[config.mk]
export PLATFORM = ihp-sg13g2
export DESIGN_NAME = branch_recovery_seq
export DESIGN_NICKNAME = d
export VERILOG_FILES = /design/src/rtl/branch_recovery_seq.sv
export SDC_FILE = /design/constraint.sdc
export NUM_CORES = 1
export LEC_CHECK = 0
export BUFFER_PORTS_ARGS = -buffer_cell sg13g2_buf_4
export CAP_MARGIN = 20
export CORE_MARGIN = 20
export CORE_UTILIZATION = 30
export CTS_CLUSTER_SIZE = 6
export DETAILED_ROUTE_END_ITERATION = 8
export SLEW_MARGIN = 0
export SYNTH_ARGS = -nofsm -noshare
export SYNTH_HDL_FRONTEND = slang
export SYNTH_SLANG_ARGS = --single-unit
[constraint.sdc]
create_clock -name clk -period 2 [get_ports clk]
set_input_delay 0.2 -clock clk [delete_from_list [all_inputs] [get_ports clk]]
set_output_delay 0.2 -clock clk [all_outputs]
set_load 0.02 [all_outputs]
[src/rtl/branch_recovery_seq.sv]
// Mispredict recovery sequencer: flush, walk the ROB youngest-first back to the branch, then redirect fetch.
// Optional BRANCH_RECOVERY_STATS_EN adds saturating mispredict and busy-cycle counters.
module branch_recovery_seq #(
  parameter int ROB_DEPTH = 16,
  parameter int ROB_W     = 4
) (
  input  logic             clk,
  input  logic             rst_n,
  input  logic             mispredict_i,
  input  logic [31:0]      target_pc_i,
  input  logic [ROB_W-1:0] recover_tag_i,
  input  logic [ROB_W-1:0] rob_head_i,
  input  logic [ROB_W-1:0] rob_tail_i,
  output logic             busy_o,
  output logic             flush_o,
  output logic             walk_valid_o,
  output logic [ROB_W-1:0] walk_idx_o,
  output logic             redirect_valid_o,
  output logic [31:0]      redirect_pc_o,
  output logic [ROB_W-1:0] tail_set_o
`ifdef BRANCH_RECOVERY_STATS_EN
  ,
  output logic [31:0]      mp_count_o,
  output logic [31:0]      recov_cycles_o
`endif
);

  typedef enum logic [1:0] {IDLE, FLUSH, WALK, REDIRECT} state_t;

  localparam logic [ROB_W-1:0] ONE      = ROB_W'(1);
  localparam logic [ROB_W-1:0] IDX_MASK = ROB_W'(ROB_DEPTH - 1);

  state_t           state_q, state_d;
  logic [ROB_W-1:0] tag_q, tag_d;
  logic [31:0]      pc_q, pc_d;
  logic [ROB_W-1:0] ptr_q, ptr_d;
  logic [ROB_W-1:0] new_age, cur_age, tag_plus1;

  // Ages are distances from the ROB head, so the wrap point never confuses the compare
  assign new_age   = (recover_tag_i - rob_head_i) & IDX_MASK;
  assign cur_age   = (tag_q - rob_head_i) & IDX_MASK;
  assign tag_plus1 = (tag_q + ONE) & IDX_MASK;

  always_ff @(posedge clk) begin
    if (!rst_n) begin
      state_q <= IDLE;
      tag_q   <= '0;
      pc_q    <= '0;
      ptr_q   <= '0;
    end else begin
      state_q <= state_d;
      tag_q   <= tag_d;
      pc_q    <= pc_d;
      ptr_q   <= ptr_d;
    end
  end

  always_comb begin
    state_d = state_q;
    tag_d   = tag_q;
    pc_d    = pc_q;
    ptr_d   = ptr_q;
    case (state_q)
      IDLE: begin
        if (mispredict_i) begin
          tag_d   = recover_tag_i;
          pc_d    = target_pc_i;
          state_d = FLUSH;
        end
      end
      FLUSH: begin
        if (mispredict_i && (new_age < cur_age)) begin
          tag_d = recover_tag_i;
          pc_d  = target_pc_i;
        end
        ptr_d   = (rob_tail_i - ONE) & IDX_MASK;
        state_d = (ptr_d == tag_d) ? REDIRECT : WALK;
      end
      WALK: begin
        // The branch entry itself commits normally, so the walk stops one short of it
        ptr_d = (ptr_q - ONE) & IDX_MASK;
        if (ptr_q == tag_plus1) state_d = REDIRECT;
      end
      REDIRECT: state_d = IDLE;
      default:  state_d = IDLE;
    endcase
  end

  assign busy_o           = (state_q != IDLE);
  assign flush_o          = (state_q == FLUSH);
  assign walk_valid_o     = (state_q == WALK);
  assign walk_idx_o       = (state_q == WALK) ? ptr_q : '0;
  assign redirect_valid_o = (state_q == REDIRECT);
  assign redirect_pc_o    = (state_q == REDIRECT) ? pc_q : '0;
  assign tail_set_o       = (state_q == REDIRECT) ? tag_plus1 : '0;

`ifdef BRANCH_RECOVERY_STATS_EN
  always_ff @(posedge clk) begin
    if (!rst_n) begin
      mp_count_o     <= '0;
      recov_cycles_o <= '0;
    end else begin
      if ((state_q == IDLE) && (state_d == FLUSH) && (mp_count_o != 32'hFFFF_FFFF))
        mp_count_o <= mp_count_o + 32'd1;
      if (busy_o && (recov_cycles_o != 32'hFFFF_FFFF))
        recov_cycles_o <= recov_cycles_o + 32'd1;
    end
  end
`endif

endmodule

[ihp-sg13g2_excerpts/config.mk]
# Excerpt of ihp-sg13g2/config.mk
# A value set with ?= is a default, which the design's own settings replace.
export DONT_USE_CELLS += \
sg13g2_lgcp_1 \
sg13g2_sighold \
sg13g2_slgcp_1 \
sg13g2_dfrbp_2
export IO_PLACER_V ?= Metal2
export IO_PLACER_H ?= Metal3
export MIN_ROUTING_LAYER    ?= Metal2
export MAX_ROUTING_LAYER    ?= Metal5
[ihp-sg13g2_excerpts/tech.lef]
# Excerpt of ihp-sg13g2/lef/sg13g2_tech.lef
LAYER Metal2
  TYPE ROUTING ;
  DIRECTION VERTICAL ;
  PITCH 0.48 ;
  WIDTH 0.20 ;
END Metal2
LAYER Metal3
  TYPE ROUTING ;
  DIRECTION HORIZONTAL ;
  PITCH 0.42 ;
  WIDTH 0.20 ;
END Metal3
LAYER Metal4
  TYPE ROUTING ;
  DIRECTION VERTICAL ;
  PITCH 0.48 ;
  WIDTH 0.20 ;
END Metal4
LAYER Metal5
  TYPE ROUTING ;
  DIRECTION HORIZONTAL ;
  PITCH 0.42 ;
  WIDTH 0.20 ;
END Metal5
# Excerpt of ihp-sg13g2/lef/sg13g2_stdcell.lef
SITE CoreSite
  CLASS CORE ;
  SIZE 0.48 BY 3.78 ;
END CoreSite
[ihp-sg13g2_excerpts/setRC.tcl]
# Excerpt of ihp-sg13g2/setRC.tcl
# Resistance in kohm and capacitance in pF, per um of wire. Final timing uses extracted values instead.
set_layer_rc -layer Metal2 -resistance 2.53519E-03 -capacitance 1.69121E-04
set_layer_rc -layer Metal3 -resistance 1.54329E-03 -capacitance 1.82832E-04
set_layer_rc -layer Metal4 -resistance 6.31424E-04 -capacitance 1.66454E-04
set_layer_rc -layer Metal5 -resistance 6.84051E-04 -capacitance 8.57431E-05
set_wire_rc -signal -resistance 2.07259E-03 -capacitance 1.73072E-04
set_wire_rc -clock -resistance 2.48603E-03 -capacitance 1.44812E-04
[ihp-sg13g2_excerpts/cells.lib]
/* Parts of the Liberty data used for synthesis and timing (excerpt, values as in the source).
   Cells: for some kinds of gate, the type with the most instances after synthesis of the first run.
   It also covers part of the worst setup path after synthesis of the first run. Some of that path's
   arcs have their delay table, with only the index points near the path's slews and loads. Of an
   arc's conditions, only those that set its delay on the path are kept. Other cells, attributes and
   tables are omitted. */
/* ihp-sg13g2/lib/sg13g2_stdcell_typ_1p20V_25C.lib */
library (sg13g2_stdcell_typ_1p20V_25C) {
  delay_model : table_lookup;
  capacitive_load_unit (1,pf);
  leakage_power_unit : "1pW";
  time_unit : "1ns";
  voltage_unit : "1V";
  nom_temperature : 25;
  nom_voltage : 1.2;
  operating_conditions (sg13g2_stdcell_typ_1p20V_25C) {
    process : 1;
    temperature : 25;
    voltage : 1.2;
  }
  lu_table_template (TIMING_DELAY_7x7ds1) {
    variable_1 : input_net_transition;
    variable_2 : total_output_net_capacitance;
  }
  cell (sg13g2_a21oi_1) {
    area : 9.072;
    cell_leakage_power : 114.477;
    pin (Y) {
      direction : "output";
      function : "!((A1*A2)+B1)";
      timing () {
        related_pin : "A1";
        timing_sense : negative_unate;
        timing_type : combinational;
        cell_rise (TIMING_DELAY_7x7ds1) {
          index_1 ("0.0186, 0.0966, 0.174");
          index_2 ("0.001, 0.0234, 0.039");
          values ( \
            "0.0469102, 0.178703, 0.268736", \
            "0.0726478, 0.211162, 0.301619", \
            "0.0867366, 0.238452, 0.33006" \
          );
        }
      }
    }
    pin (A1) {
      direction : "input";
      capacitance : 0.00301392;
      rise_capacitance : 0.00298592;
      fall_capacitance : 0.00304192;
    }
    pin (A2) {
      direction : "input";
      capacitance : 0.00304949;
      rise_capacitance : 0.00309582;
      fall_capacitance : 0.00300316;
    }
    pin (B1) {
      direction : "input";
      capacitance : 0.00287829;
      rise_capacitance : 0.0029488;
      fall_capacitance : 0.00280779;
    }
  }
  cell (sg13g2_and2_1) {
    area : 9.072;
    cell_leakage_power : 137.61;
    pin (X) {
      direction : "output";
      function : "(A*B)";
    }
    pin (A) {
      direction : "input";
      capacitance : 0.00254256;
      rise_capacitance : 0.00254437;
      fall_capacitance : 0.00254074;
    }
    pin (B) {
      direction : "input";
      capacitance : 0.00253612;
      rise_capacitance : 0.0025895;
      fall_capacitance : 0.00248274;
    }
  }
  cell (sg13g2_buf_8) {
    area : 23.5872;
    pin (X) {
      direction : "output";
      function : "A";
      timing () {
        related_pin : "A";
        timing_sense : positive_unate;
        timing_type : combinational;
        cell_rise (TIMING_DELAY_7x7ds1) {
          index_1 ("0.0186, 0.0966, 0.174");
          index_2 ("0.001, 0.1872");
          values ( \
            "0.0558704, 0.128711", \
            "0.0936785, 0.167695", \
            "0.118276, 0.194256" \
          );
        }
      }
    }
    pin (A) {
      direction : "input";
      capacitance : 0.00856578;
      rise_capacitance : 0.00870885;
      fall_capacitance : 0.00842272;
    }
  }
  cell (sg13g2_nand2b_1) {
    area : 9.072;
    cell_leakage_power : 128.618;
    pin (Y) {
      direction : "output";
      function : "!(!A_N*B)";
    }
    pin (A_N) {
      direction : "input";
      capacitance : 0.00224218;
      rise_capacitance : 0.0022721;
      fall_capacitance : 0.00221226;
    }
    pin (B) {
      direction : "input";
      capacitance : 0.00302537;
      rise_capacitance : 0.00314371;
      fall_capacitance : 0.00290704;
    }
  }
  cell (sg13g2_nand3_1) {
    area : 9.072;
    pin (Y) {
      direction : "output";
      function : "!(A*B*C)";
      timing () {
        related_pin : "C";
        timing_sense : negative_unate;
        timing_type : combinational;
        cell_fall (TIMING_DELAY_7x7ds1) {
          index_1 ("0.0186, 0.0966");
          index_2 ("0.001, 0.0234");
          values ( \
            "0.0571511, 0.192513", \
            "0.0828929, 0.223763" \
          );
        }
      }
    }
    pin (A) {
      direction : "input";
      capacitance : 0.00287977;
      rise_capacitance : 0.00291574;
      fall_capacitance : 0.0028438;
    }
    pin (B) {
      direction : "input";
      capacitance : 0.00300949;
      rise_capacitance : 0.00311491;
      fall_capacitance : 0.00290407;
    }
    pin (C) {
      direction : "input";
      capacitance : 0.00297917;
      rise_capacitance : 0.00310025;
      fall_capacitance : 0.00285809;
    }
  }
  cell (sg13g2_nor2b_2) {
    area : 12.7008;
    pin (Y) {
      direction : "output";
      function : "!(A+!B_N)";
      timing () {
        related_pin : "A";
        timing_sense : negative_unate;
        timing_type : combinational;
        cell_fall (TIMING_DELAY_7x7ds1) {
          index_1 ("0.0186, 0.0966");
          index_2 ("0.001, 0.0468");
          values ( \
            "0.0200522, 0.0762119", \
            "0.0392955, 0.122412" \
          );
        }
      }
    }
    pin (A) {
      direction : "input";
      capacitance : 0.00567165;
      rise_capacitance : 0.00582798;
      fall_capacitance : 0.00551533;
    }
    pin (B_N) {
      direction : "input";
      capacitance : 0.00268047;
      rise_capacitance : 0.00272502;
      fall_capacitance : 0.00263592;
    }
  }
  cell (sg13g2_o21ai_1) {
    area : 9.072;
    pin (Y) {
      direction : "output";
      function : "!((A1+A2)*B1)";
      timing () {
        related_pin : "A2";
        timing_sense : negative_unate;
        timing_type : combinational;
        cell_rise (TIMING_DELAY_7x7ds1) {
          index_1 ("0.0186, 0.0966");
          index_2 ("0.001, 0.0234");
          values ( \
            "0.0584838, 0.216364", \
            "0.0878974, 0.251992" \
          );
        }
      }
    }
    pin (A1) {
      direction : "input";
      capacitance : 0.00337155;
      rise_capacitance : 0.00346418;
      fall_capacitance : 0.00327892;
    }
    pin (A2) {
      direction : "input";
      capacitance : 0.0033406;
      rise_capacitance : 0.00352754;
      fall_capacitance : 0.00315366;
    }
    pin (B1) {
      direction : "input";
      capacitance : 0.00320963;
      rise_capacitance : 0.00329962;
      fall_capacitance : 0.00311964;
    }
  }
  cell (sg13g2_xor2_1) {
    area : 14.5152;
    pin (X) {
      direction : "output";
      function : "(A^B)";
      timing () {
        related_pin : "B";
        timing_sense : positive_unate;
        timing_type : combinational;
        when : "!A";
        cell_rise (TIMING_DELAY_7x7ds1) {
          index_1 ("0.0966, 0.174");
          index_2 ("0.001, 0.0234");
          values ( \
            "0.106176, 0.236836", \
            "0.127468, 0.258204" \
          );
        }
      }
    }
    pin (A) {
      direction : "input";
      capacitance : 0.00574527;
      rise_capacitance : 0.00581365;
      fall_capacitance : 0.00567688;
    }
    pin (B) {
      direction : "input";
      capacitance : 0.00513561;
      rise_capacitance : 0.00521677;
      fall_capacitance : 0.00505445;
    }
  }
}
; The excerpt's cells in the synthesized netlist of the first run
[synth_cell_usage]
columns = cell_type, count, area_um2
row1 = nand2b_1, 46, 417.3
row2 = a21oi_1, 45, 408.2
row3 = and2_1, 44, 399.2
row4 = buf_8, 10, 235.9
row5 = o21ai_1, 10, 90.7
row6 = nand3_1, 8, 72.6
row7 = xor2_1, 7, 101.6
row8 = nor2b_2, 3, 38.1
row9 = types not in the excerpt (24), 186, 3407.4
row10 = all cells, 359, 5171.0

; Cell delays on the worst setup path before layout of the first run
; Ideal clock, no wire load.
[synth_path_start]
path_kind = input-to-reg
port_arrival_ns = 0.2000
[synth_path_arcs]
columns = cell_type, pins, edge_in_out, input_transition_ns, fanout, load_pF, cell_delay_ns, out_arrival_ns
row1 = buf_8, A to X, rise to rise, 0.0000, 9, 0.0291, 0.0578, 0.2578
row2 = nor2b_2, A to Y, rise to fall, 0.0271, 1, 0.0032, 0.0249, 0.2827
row3 = o21ai_1, A2 to Y, fall to rise, 0.0225, 3, 0.0133, 0.1469, 0.4296
row4 = xor2_1, B to X, rise to rise, 0.1657, 2, 0.0062, 0.1555, 0.5852
row5 = nand3_1, C to Y, rise to fall, 0.0837, 3, 0.0091, 0.1293, 0.7145
row6 = a221oi_1, A1 to Y, fall to rise, 0.1031, 1, 0.0022, 0.1481, 0.8626
row7 = nand3b_1, A_N to Y, rise to rise, 0.1006, 4, 0.0125, 0.1229, 0.9855
row8 = nand4_1, C to Y, rise to fall, 0.0839, 1, 0.0030, 0.1172, 1.1027
row9 = a21oi_1, A1 to Y, fall to rise, 0.0786, 1, 0.0087, 0.1138, 1.2166
row10 = buf_8, A to X, rise to rise, 0.1080, 8, 0.0661, 0.1233, 1.3398
row11 = buf_8, A to X, rise to rise, 0.0490, 10, 0.0268, 0.0808, 1.4206
row12 = nand2b_1, A_N to Y, rise to rise, 0.0282, 1, 0.0031, 0.0623, 1.4830
row13 = a21oi_1, A2 to Y, rise to fall, 0.0462, 1, 0.0014, 0.0558, 1.5388
[synth_capture]
arrival_ns = 1.5388
t_required_ns = 1.8740
path_slack_ns = 0.3352

==> results.yml, run 1 <==
global_route:
  grt_antenna_before_repair: 0
  grtUsageTotal_pct: 5.36
  grt_first_pass_wirelength_mm: 17.9
  grt-ovfl-total: 0
  maximum_number_of_pins_on_one_net_before_global_route_repair: 9
  vias_in_the_first_global_route: 2856
synthesis:
  synthDominantAreaCellType: "sg13g2_dfrbpq_1"
  synth_area_sq_um: 5170
  synth_top_area_share_pct: 39.8
  syn-mean-instance-area_sq_um: 14.4
  ys_seq_area_share_pct: 39.8
  yosys-top-cells-area: "sg13g2_dfrbpq_1, sg13g2_nand2b_1, sg13g2_a21oi_1"
  ys_ff_latch: 42
  netlist_instances: 359
  synth_cell_types: 32
  ys.flop_type: "sg13g2_dfrbpq_1"
  ys.warnings.count: 1
setup_path:
  timing.rr.start: "tag_q[0]$_SDFFE_PN0P_"
  timing.critical_path.slowest_cell_delay_ns: 0.21
  worst_setup_path_start_kind: "register"
  worstPathCellList: "inv_1 -> nor4_1 -> or4_1 -> nand3_1 -> a221oi_1 -> or3_2 -> nand4_1 -> a21oi_2 -> buf_8 -> buf_2 -> buf_1 -> nand2_1 -> a21oi_1"
  worst_ep_required_time_ns: 2.10
  cp_max_fo: 8
  path_class: "reg -> reg"
  critPathArrivalTime_ns: 1.98
  critical_path.n_buffers_inverters: 4
  r2r_slack_ns: 0.12
  timing.critical_path.slowest_stage_cell: "sg13g2_dfrbpq_2"
  critical-path-top-delay-family: "simple AND/OR/NAND/NOR gates"
  reg2regPathDepth: 13
  endpoint_kind: "register"
  r2r-end: "pc_q[14]$_SDFFE_PN0P_"
placement:
  place_hpwl_mm: 9.55
  detailedPlace.worstSlack_ns: -0.0488
  place.gp.congestion: 0.543
  place.port_buffers: 90
  cell_count_after_placement: 505
run:
  number_of_violations_of_the_max_capacitance_limit: 0
die:
  dieWidth_um: 171
  fp.dieH_um: 171
  std_cell_rows: 34
  initial_utilization_pct: 30.7
  die_area_sq_um: 29300
  tap-cell-count: 0
  pin_count: 91
  core-area_sq_um: 16800
power:
  cellLeakagePower_nw: 655
  p_per_area_nw_per_um2: 317
  vdd.ir_drop.worst_v: 0.00913
finish:
  final_common_cell: "sg13g2_buf_4"
  post_route_cells_drive_above_1_share_pct: 21.9
  final_cell_count_no_fill: 525
  finish.net_count: 568
  layout_common_cells: "sg13g2_buf_4, sg13g2_nand2b_1, sg13g2_nand2_1"
  antenna-diode-count: 0
  area.growth.synth_to_final_pct: 35.0
  fill_cells: 1066
routing:
  route.vias.total: 2743
  routed_via_density: 5.22
  first_pass_iters: 4
  metal3RoutedLength_mm: 5.40
  detail_route.wl_per_cell_um: 21.7
  drcViolationCount: 0
  drt_iter0_markers: 66
  route.metal4.wl_um: 192
  route.antenna.remaining_nets: 0
  finalWirelength_mm: 11.4
  wl_metal2_mm: 5.79
timing:
  final.hold.worst_slack_ns: 0.127
  timing.setup.tns_ns: 0
  max-slew-margin-rel_pct: 90.7
  layout_min_cycle_time_ns: 1.88
  setup_viol: 0
  achievable-frequency_ghz: 0.533
  finalHoldViolations: 0
  worst_slew_pin_slew_ns: 0.234
  postLayoutSetupSlackWorst_ns: 0.123
  clock_skew_ns: 0.00829
  final.period_utilization_pct: 93.9
  max_fanout_violation_count: 0
  slew_violations: 0
clock_network:
  clk_pin_slew_ns: 0.05
  htree_levels: 3
  clock_path_buffers: 2
  cts.sink_count: 42
  cts_tree: "done"
  cts_root_buffer: "sg13g2_buf_4"
  holdBufCountCts: 0
  worstSkewPairLatency_ns: 0.23
  tritoncts_buffers: 9
min_path:
  min_delay_path_depth: 3
  path_type_of_the_worst_min_delay_path: "in -> reg"
  timing.hold.worst_endpoint: "state_q[1]$_SDFFE_PN0P_"
  startpoint_of_the_most_critical_hold_path: "rst_n"
run_status:
  status: "finished, final reports clean"
-- sequential cells by signal, indices dropped and copies added, names as in the netlist --
name / count
ptr_q: 4
state_q: 2
tag_q: 4
pc_q: 32
-- worst reg2reg max path, stage by stage (launching register included) --
cell	delay (ns)
sg13g2_dfrbpq_2	0.21
sg13g2_inv_1	0.08
sg13g2_nor4_1	0.15
sg13g2_or4_1	0.13
sg13g2_nand3_1	0.14
sg13g2_a221oi_1	0.19
sg13g2_or3_2	0.15
sg13g2_nand4_1	0.15
sg13g2_a21oi_2	0.10
sg13g2_buf_8	0.10
sg13g2_buf_2	0.08
sg13g2_buf_1	0.12
sg13g2_nand2_1	0.08
sg13g2_a21oi_1	0.07
-- worst max-delay path by stage --
stage | startpoint | end | slack [ns] | cells past startpoint
2_1_floorplan | recover_tag_i[1] | tag_q[2]$_SDFFE_PN0P_ | 0.34 | 13
3_3_place_gp | rob_head_i[0] | pc_q[14]$_SDFFE_PN0P_ | 0.04 | 14
3_5_place_dp | rob_head_i[0] | pc_q[18]$_SDFFE_PN0P_ | -0.05 | 14
4_1_cts | tag_q[0]$_SDFFE_PN0P_ | pc_q[14]$_SDFFE_PN0P_ | 0.05 | 13
5_1_grt | tag_q[0]$_SDFFE_PN0P_ | pc_q[19]$_SDFFE_PN0P_ | -0.01 | 13
6_report | tag_q[0]$_SDFFE_PN0P_ | pc_q[14]$_SDFFE_PN0P_ | 0.12 | 13
-- synthesized netlist by cell type (6+ instances only) --
master,instances
sg13g2_inv_1,10
sg13g2_nand3_1,8
sg13g2_o21ai_1,10
sg13g2_nand2b_1,46
sg13g2_nor3_1,6
sg13g2_nand4_1,11
sg13g2_nand2_1,45
sg13g2_a21oi_1,45
sg13g2_buf_1,11
sg13g2_nor2_1,15
sg13g2_and2_1,44
sg13g2_xnor2_1,8
sg13g2_dfrbpq_1,42
sg13g2_nor2b_1,9
sg13g2_buf_8,10
sg13g2_xor2_1,7
-- per-stage QoR --
stage          cell area [sq um]  power [mW]  util (%)
2_1_floorplan               5470        1.69         -
3_3_place_gp                6770        1.82      40.2
3_5_place_dp                6770        1.83      40.2
4_1_cts                     6930        2.22      41.2
5_1_grt                     6980        2.33      41.5
6_report                    6980        2.21      41.5
-- cells by family after synthesis --
family / count (synthesis) / synth area share (%)
flip-flops: 42 / 39.8
XOR/XNOR: 15 / 4.21
AND/OR/NAND/NOR: 200 / 34.4
multiplexers: 4 / 1.79
other: 1 / 0.140
buffers and inverters: 32 / 7.44
AO/OA/AOI/OAI: 65 / 12.2
-- layer usage --
| layer | GRT usage, % | share of wire [%] | up-vias |
|---|---|---|---|
| Metal4 | 0.173 | 1.7 | 0 |
| Metal1 | - | - | 1512 |
| Metal2 | 12.3 | 51 | 1192 |
| Metal5 | 0 | 0 | - |
| Metal3 | 9.29 | 47 | 39 |
-- where the power goes --
part	switching (mW)	total (mW)	internal, mW
logic	0.254	0.537	0.283
registers	0.0434	1.29	1.25
clock network	0.206	0.381	0.175
-- repair_timing --
action                     CTS  global route
resized for setup            0             3
hold endpoints to repair     0             0
setup buffers                0             5
setup endpoints to repair    0            30
-- layout make-up --
class	instances	area (sq um)	area share, %
clock buffer	9	131	1.87
clock inverter	6	32.7	0.468
inverter	10	54.4	0.780
multi-input combinational	284	2730	39.1
sequential	42	2060	29.5
tie	42	305	4.37
timing repair buffer	132	1670	23.9
Note: power is estimated with default switching activity, not from simulation.
==> run 2, diff against run 1 <==
==> constraint.sdc (replaced) <==
create_clock -name clk -period 1.9 [get_ports clk]
set_input_delay 0.19 -clock clk [delete_from_list [all_inputs] [get_ports clk]]
set_output_delay 0.19 -clock clk [all_outputs]
set_load 0.02 [all_outputs]
==> results.yml, run 2 (synthesized netlist as in run 1, its figures left out) <==
clock_network:
  clk_pin_slew_ns: 0.05
  cts_tree: "done"
  worstSkewPairLatency_ns: 0.23
  cts_root_buffer: "sg13g2_buf_4"
  holdBufCountCts: 0
  cts.sink_count: 42
  clock_path_buffers: 2
  htree_levels: 3
  tritoncts_buffers: 9
global_route:
  grtUsageTotal_pct: 5.38
  grt_antenna_before_repair: 0
  vias_in_the_first_global_route: 2906
  maximum_number_of_pins_on_one_net_before_global_route_repair: 9
  grt-ovfl-total: 0
  grt_first_pass_wirelength_mm: 18.1
finish:
  final_common_cell: "sg13g2_buf_4"
  area.growth.synth_to_final_pct: 39.6
  final_core_utilization_pct: 42.9
  post_route_cells_drive_above_1_share_pct: 24.0
  antenna-diode-count: 0
  finish.net_count: 581
  reg.largest.list: "pc_q (32), ptr_q (4), tag_q (4)"
  registers.top_by_ff_count: "pc_q"
  final_cell_count_no_fill: 538
  largest_register_ffs: 32
  layout_common_cells: "sg13g2_buf_4, sg13g2_nand2b_1, sg13g2_and2_1"
setup_path:
  critPathArrivalTime_ns: 1.90
  r2r_slack_ns: 0.11
  worst_ep_required_time_ns: 2.01
  reg2regPathDepth: 13
  cp_max_fo: 8
  r2r-end: "pc_q[29]$_SDFFE_PN0P_"
  timing.rr.start: "tag_q[0]$_SDFFE_PN0P_"
  worst_setup_path_start_kind: "register"
  endpoint_kind: "register"
  path_class: "reg -> reg"
timing:
  max-slew-margin-rel_pct: 91.2
  achievable-frequency_ghz: 0.558
  finalHoldViolations: 0
  clock_skew_ns: 0.00736
  unrepaired_setup_endpoints_after_global_routing: "true"
  slew_violations: 0
  max_fanout_violation_count: 0
  worst_slew_pin_slew_ns: 0.221
  layout_min_cycle_time_ns: 1.79
  postLayoutSetupSlackWorst_ns: 0.109
  final.period_utilization_pct: 94.2
  setup_viol: 0
die:
  std_cell_rows: 34
  die_area_sq_um: 29300
  core-area_sq_um: 16800
  fp.dieH_um: 171
  dieWidth_um: 171
  tap-cell-count: 0
  pin_count: 91
  initial_utilization_pct: 30.7
min_path:
  min_delay_path_depth: 3
  startpoint_of_the_most_critical_hold_path: "target_pc_i[31]"
  timing.hold.worst_endpoint: "pc_q[31]$_SDFFE_PN0P_"
  path_type_of_the_worst_min_delay_path: "in -> reg"
routing:
  routed_via_density: 5.13
  detail_route.wl_per_cell_um: 21.7
  first_pass_iters: 4
  route.vias.total: 2758
  drcViolationCount: 0
  drt_iter0_markers: 70
  finalWirelength_mm: 11.7
  route.antenna.remaining_nets: 0
placement:
  detailedPlace.worstSlack_ns: -0.0533
  place.port_buffers: 90
  place_hpwl_mm: 9.62
  cell_count_after_placement: 519
  place.gp.congestion: 0.531
run:
  number_of_violations_of_the_max_capacitance_limit: 0
power:
  p_per_area_nw_per_um2: 330
  vdd.ir_drop.worst_v: 0.00267
  cellLeakagePower_nw: 645
run_status:
  status: "finished, final reports clean"
## run 2: changes by cell type in the layout (fill, tap and decap cells not counted), moves of 2 or more
| cell | change |
|---|---|
| sg13g2_nand2_2 | +2 |
| sg13g2_a21oi_2 | +3 |
| sg13g2_buf_1 | +7 |
| sg13g2_nand2_1 | -2 |
| sg13g2_a21oi_1 | -3 |
| sg13g2_buf_8 | +6 |
## run 2: worst max path at each step
stage                                startpoint                     to  slack [ns]  cells after the start
after floorplan                recover_tag_i[1]  tag_q[2]$_SDFFE_PN0P_        0.25                     13
after global placement            rob_head_i[0]  pc_q[12]$_SDFFE_PN0P_      0.0002                     13
after detailed placement          rob_head_i[0]  pc_q[29]$_SDFFE_PN0P_       -0.05                     14
after CTS                 tag_q[0]$_SDFFE_PN0P_  pc_q[12]$_SDFFE_PN0P_        0.06                     12
after global routing      tag_q[0]$_SDFFE_PN0P_  pc_q[10]$_SDFFE_PN0P_       -0.01                     13
final                     tag_q[0]$_SDFFE_PN0P_  pc_q[29]$_SDFFE_PN0P_        0.11                     13
## run 2: report_power, final
group | internal (mW) | switching, mW
clock network | 0.184 | 0.217
registers | 1.31 | 0.0496
logic | 0.339 | 0.279
## run 2: repair_timing
action,4_1_cts,5_1_grt
setup buffers,0,4
gates resized for setup,0,14
endpoints found under the setup margin,0,33
## run 2: routing by layer
| metal | routed length (um) | GRT usage (%) |
|---|---|---|
| Metal4 | 111 | 0 |
| Metal2 | 6020 | 12.9 |
| Metal3 | 5540 | 9.05 |
| Metal5 | 0 | 0 |
## run 2: area by class of cell
| class | count | area, sq um |
|---|---|---|
| fillers | 1062 | 9620 |
| multi-input cells | 284 | 2770 |
| flip-flops and latches | 42 | 2060 |
| repair buffers | 145 | 1870 |
| tie cells | 42 | 305 |
| clock buffers | 9 | 131 |
| inverters | 10 | 56.2 |
| clock inverters | 6 | 32.7 |
## run 2: per-stage QoR
stage	hold WS, ns	cell area (sq um)	setup TNS [ns]	power (mW)
finish	0.122	7220	0	2.38
global route	0.0996	7220	-0.0480	2.50
CTS	0.114	7120	0	2.38
detailed placement	0.295	6960	-0.827	1.97
global placement	0.291	6960	0	1.96
floorplan	0.275	5470	0	1.78
## run 2: worst max-delay path, cell delays in order, from the launching register on
cell             delay, ns
sg13g2_dfrbpq_2       0.21
sg13g2_nor2b_2        0.09
sg13g2_and3_1         0.14
sg13g2_or4_1          0.10
sg13g2_nand3_1        0.12
sg13g2_a221oi_1       0.21
sg13g2_nand3b_1       0.12
sg13g2_nand4_1        0.15
sg13g2_a21oi_2        0.12
sg13g2_buf_8          0.11
sg13g2_buf_8          0.08
sg13g2_buf_1          0.09
sg13g2_nand2b_1       0.08
sg13g2_a21oi_1        0.06
==> run 3, diff against run 2 <==
--- a/config.mk
+++ b/config.mk
@@ -7,10 +7,13 @@
 export LEC_CHECK = 0
 export BUFFER_PORTS_ARGS = -buffer_cell sg13g2_buf_4
 export CAP_MARGIN = 20
+export CELL_PAD_IN_SITES_DETAIL_PLACEMENT = 0
+export CELL_PAD_IN_SITES_GLOBAL_PLACEMENT = 2
 export CORE_MARGIN = 20
 export CORE_UTILIZATION = 30
-export CTS_CLUSTER_SIZE = 6
+export CTS_CLUSTER_SIZE = 5
 export DETAILED_ROUTE_END_ITERATION = 8
+export PLACE_DENSITY_LB_ADDON = 0.1
 export SLEW_MARGIN = 0
 export SYNTH_ARGS = -nofsm -noshare
 export SYNTH_HDL_FRONTEND = slang
==> results.yml, run 3 (synthesized netlist as in run 1, its figures left out) <==
routing:
  route.vias.total: 2734
  drt_iter0_markers: 89
  first_pass_iters: 4
  route.antenna.remaining_nets: 0
  detail_route.wl_per_cell_um: 22.5
  routed_via_density: 5.09
  drcViolationCount: 0
  finalWirelength_mm: 12.1
placement:
  place.port_buffers: 90
  place_hpwl_mm: 9.85
  place.gp.congestion: 0.528
  cell_count_after_placement: 515
setup_path:
  cp-startpoint: "tag_q[0]$_SDFFE_PN0P_"
  path_class: "reg -> reg"
  endpoint_kind: "register"
  critPathArrivalTime_ns: 1.85
  cp_max_fo: 8
  worst_setup_path_start_kind: "register"
  timing.rr.start: "tag_q[0]$_SDFFE_PN0P_"
  worst_ep_required_time_ns: 2.00
finish:
  final_cell_count_no_fill: 537
  fill_cells: 1119
  final_core_utilization_pct: 42.8
  reg.largest.list: "pc_q (32), ptr_q (4), tag_q (4)"
  area.growth.synth_to_final_pct: 39.3
  final-seq-area_sq_um: 2060
  largest_register_ffs: 32
  antenna-diode-count: 0
  post_route_cells_drive_above_1_share_pct: 24.0
  layout_common_cells: "sg13g2_buf_4, sg13g2_nand2b_1, sg13g2_nand2_1"
  finish.net_count: 580
  registers.top_by_ff_count: "pc_q"
  final_common_cell: "sg13g2_buf_4"
  footprint_of_the_multi_input_gates_sq_um: 2750
timing:
  final.period_utilization_pct: 91.7
  achievable-frequency_ghz: 0.574
  setup_viol: 0
  max_fanout_violation_count: 0
  slew_violations: 0
  final.hold.worst_slack_ns: 0.120
  max-slew-margin-rel_pct: 90.1
  worst_slew_pin_slew_ns: 0.248
  finalHoldViolations: 0
  clock_skew_ns: 0.00717
  layout_min_cycle_time_ns: 1.74
clock_network:
  worstSkewPairLatency_ns: 0.23
  cts.sink_count: 42
  htree_levels: 3
  clock_path_buffers: 2
  tritoncts_buffers: 9
  cts_root_buffer: "sg13g2_buf_4"
  cts_tree: "done"
  clk_pin_slew_ns: 0.05
global_route:
  grt-ovfl-total: 0
  maximum_number_of_pins_on_one_net_before_global_route_repair: 9
  grt_first_pass_wirelength_mm: 18.9
  grtUsageTotal_pct: 5.74
  grt_antenna_before_repair: 0
  vias_in_the_first_global_route: 2947
die:
  die_area_sq_um: 29300
  std_cell_rows: 34
  pin_count: 91
  fp.dieH_um: 171
  initial_utilization_pct: 30.7
  core-area_sq_um: 16800
  tap-cell-count: 0
  dieWidth_um: 171
power:
  cellLeakagePower_nw: 634
  p_per_area_nw_per_um2: 331
  vdd.ir_drop.worst_v: 0.00381
  finalPower_mw: 2.38
min_path:
  startpoint_of_the_most_critical_hold_path: "rst_n"
  path_type_of_the_worst_min_delay_path: "in -> reg"
run_status:
  status: "finished, final reports clean"
run:
  number_of_violations_of_the_max_capacitance_limit: 0
[run 3: layout make-up]
cell class / instances / area share [%]
Clock inverter: 6 / 0.453
Timing Repair Buffer: 144 / 25.9
Tie cell: 42 / 4.23
Multi-Input combinational cell: 284 / 38.2
Sequential cell: 42 / 28.6
Clock buffer: 9 / 1.81
Inverter: 10 / 0.781
[run 3: critical path, stage by stage (launching register included)]
cell and delay (ns):
sg13g2_dfrbpq_2 0.21, sg13g2_nor2b_2 0.08, sg13g2_and3_1 0.13, sg13g2_or4_1 0.09
sg13g2_nand3_1 0.13, sg13g2_a221oi_1 0.17, sg13g2_nand3b_1 0.11, sg13g2_nand4_1 0.15
sg13g2_a21oi_2 0.19, sg13g2_buf_8 0.13, sg13g2_buf_2 0.09, sg13g2_nand2_1 0.07
sg13g2_a21oi_2 0.07
[run 3: timing repair]
item	in CTS	in global routing
hold buffers	0	0
endpoints found under the setup margin	0	37
setup buffers	0	7
resized for setup	0	20
[run 3: path summary, 6_finish.rpt]
path	end	cells after the start	slack [ns]
min reg2reg	pc_q[17]$_SDFFE_PN0P_	2	0.30
min	state_q[1]$_SDFFE_PN0P_	3	0.12
max	pc_q[28]$_SDFFE_PN0P_	12	0.16
max reg2reg	pc_q[28]$_SDFFE_PN0P_	12	0.16
[run 3: layer usage]
metal | routed length, um | global-route usage [%] | share of wire, % | up-vias
Metal5 | 0 | 0 | 0 | -
Metal2 | 6510 | 14.0 | 54 | 1197
Metal3 | 5590 | 9.47 | 46 | 4
Metal4 | 7 | 0 | 0.058 | 0
Metal1 | - | - | - | 1533
[run 3: stage by stage]
step                      setup TNS [ns]  instance area [sq um]  setup slack (ns)
after global placement            -0.430                   6880           -0.0389
after CTS                              0                   7040            0.0549
after detailed placement          -0.428                   6880           -0.0465
after global routing            -0.00234                   7200          -0.00234
final                                  0                   7200             0.158
after floorplan                        0                   5470             0.245
[run 3: power by group]
part	internal, mW	switching [mW]
registers	1.31	0.0489
logic	0.343	0.278
clock network	0.184	0.215
total	1.84	0.542
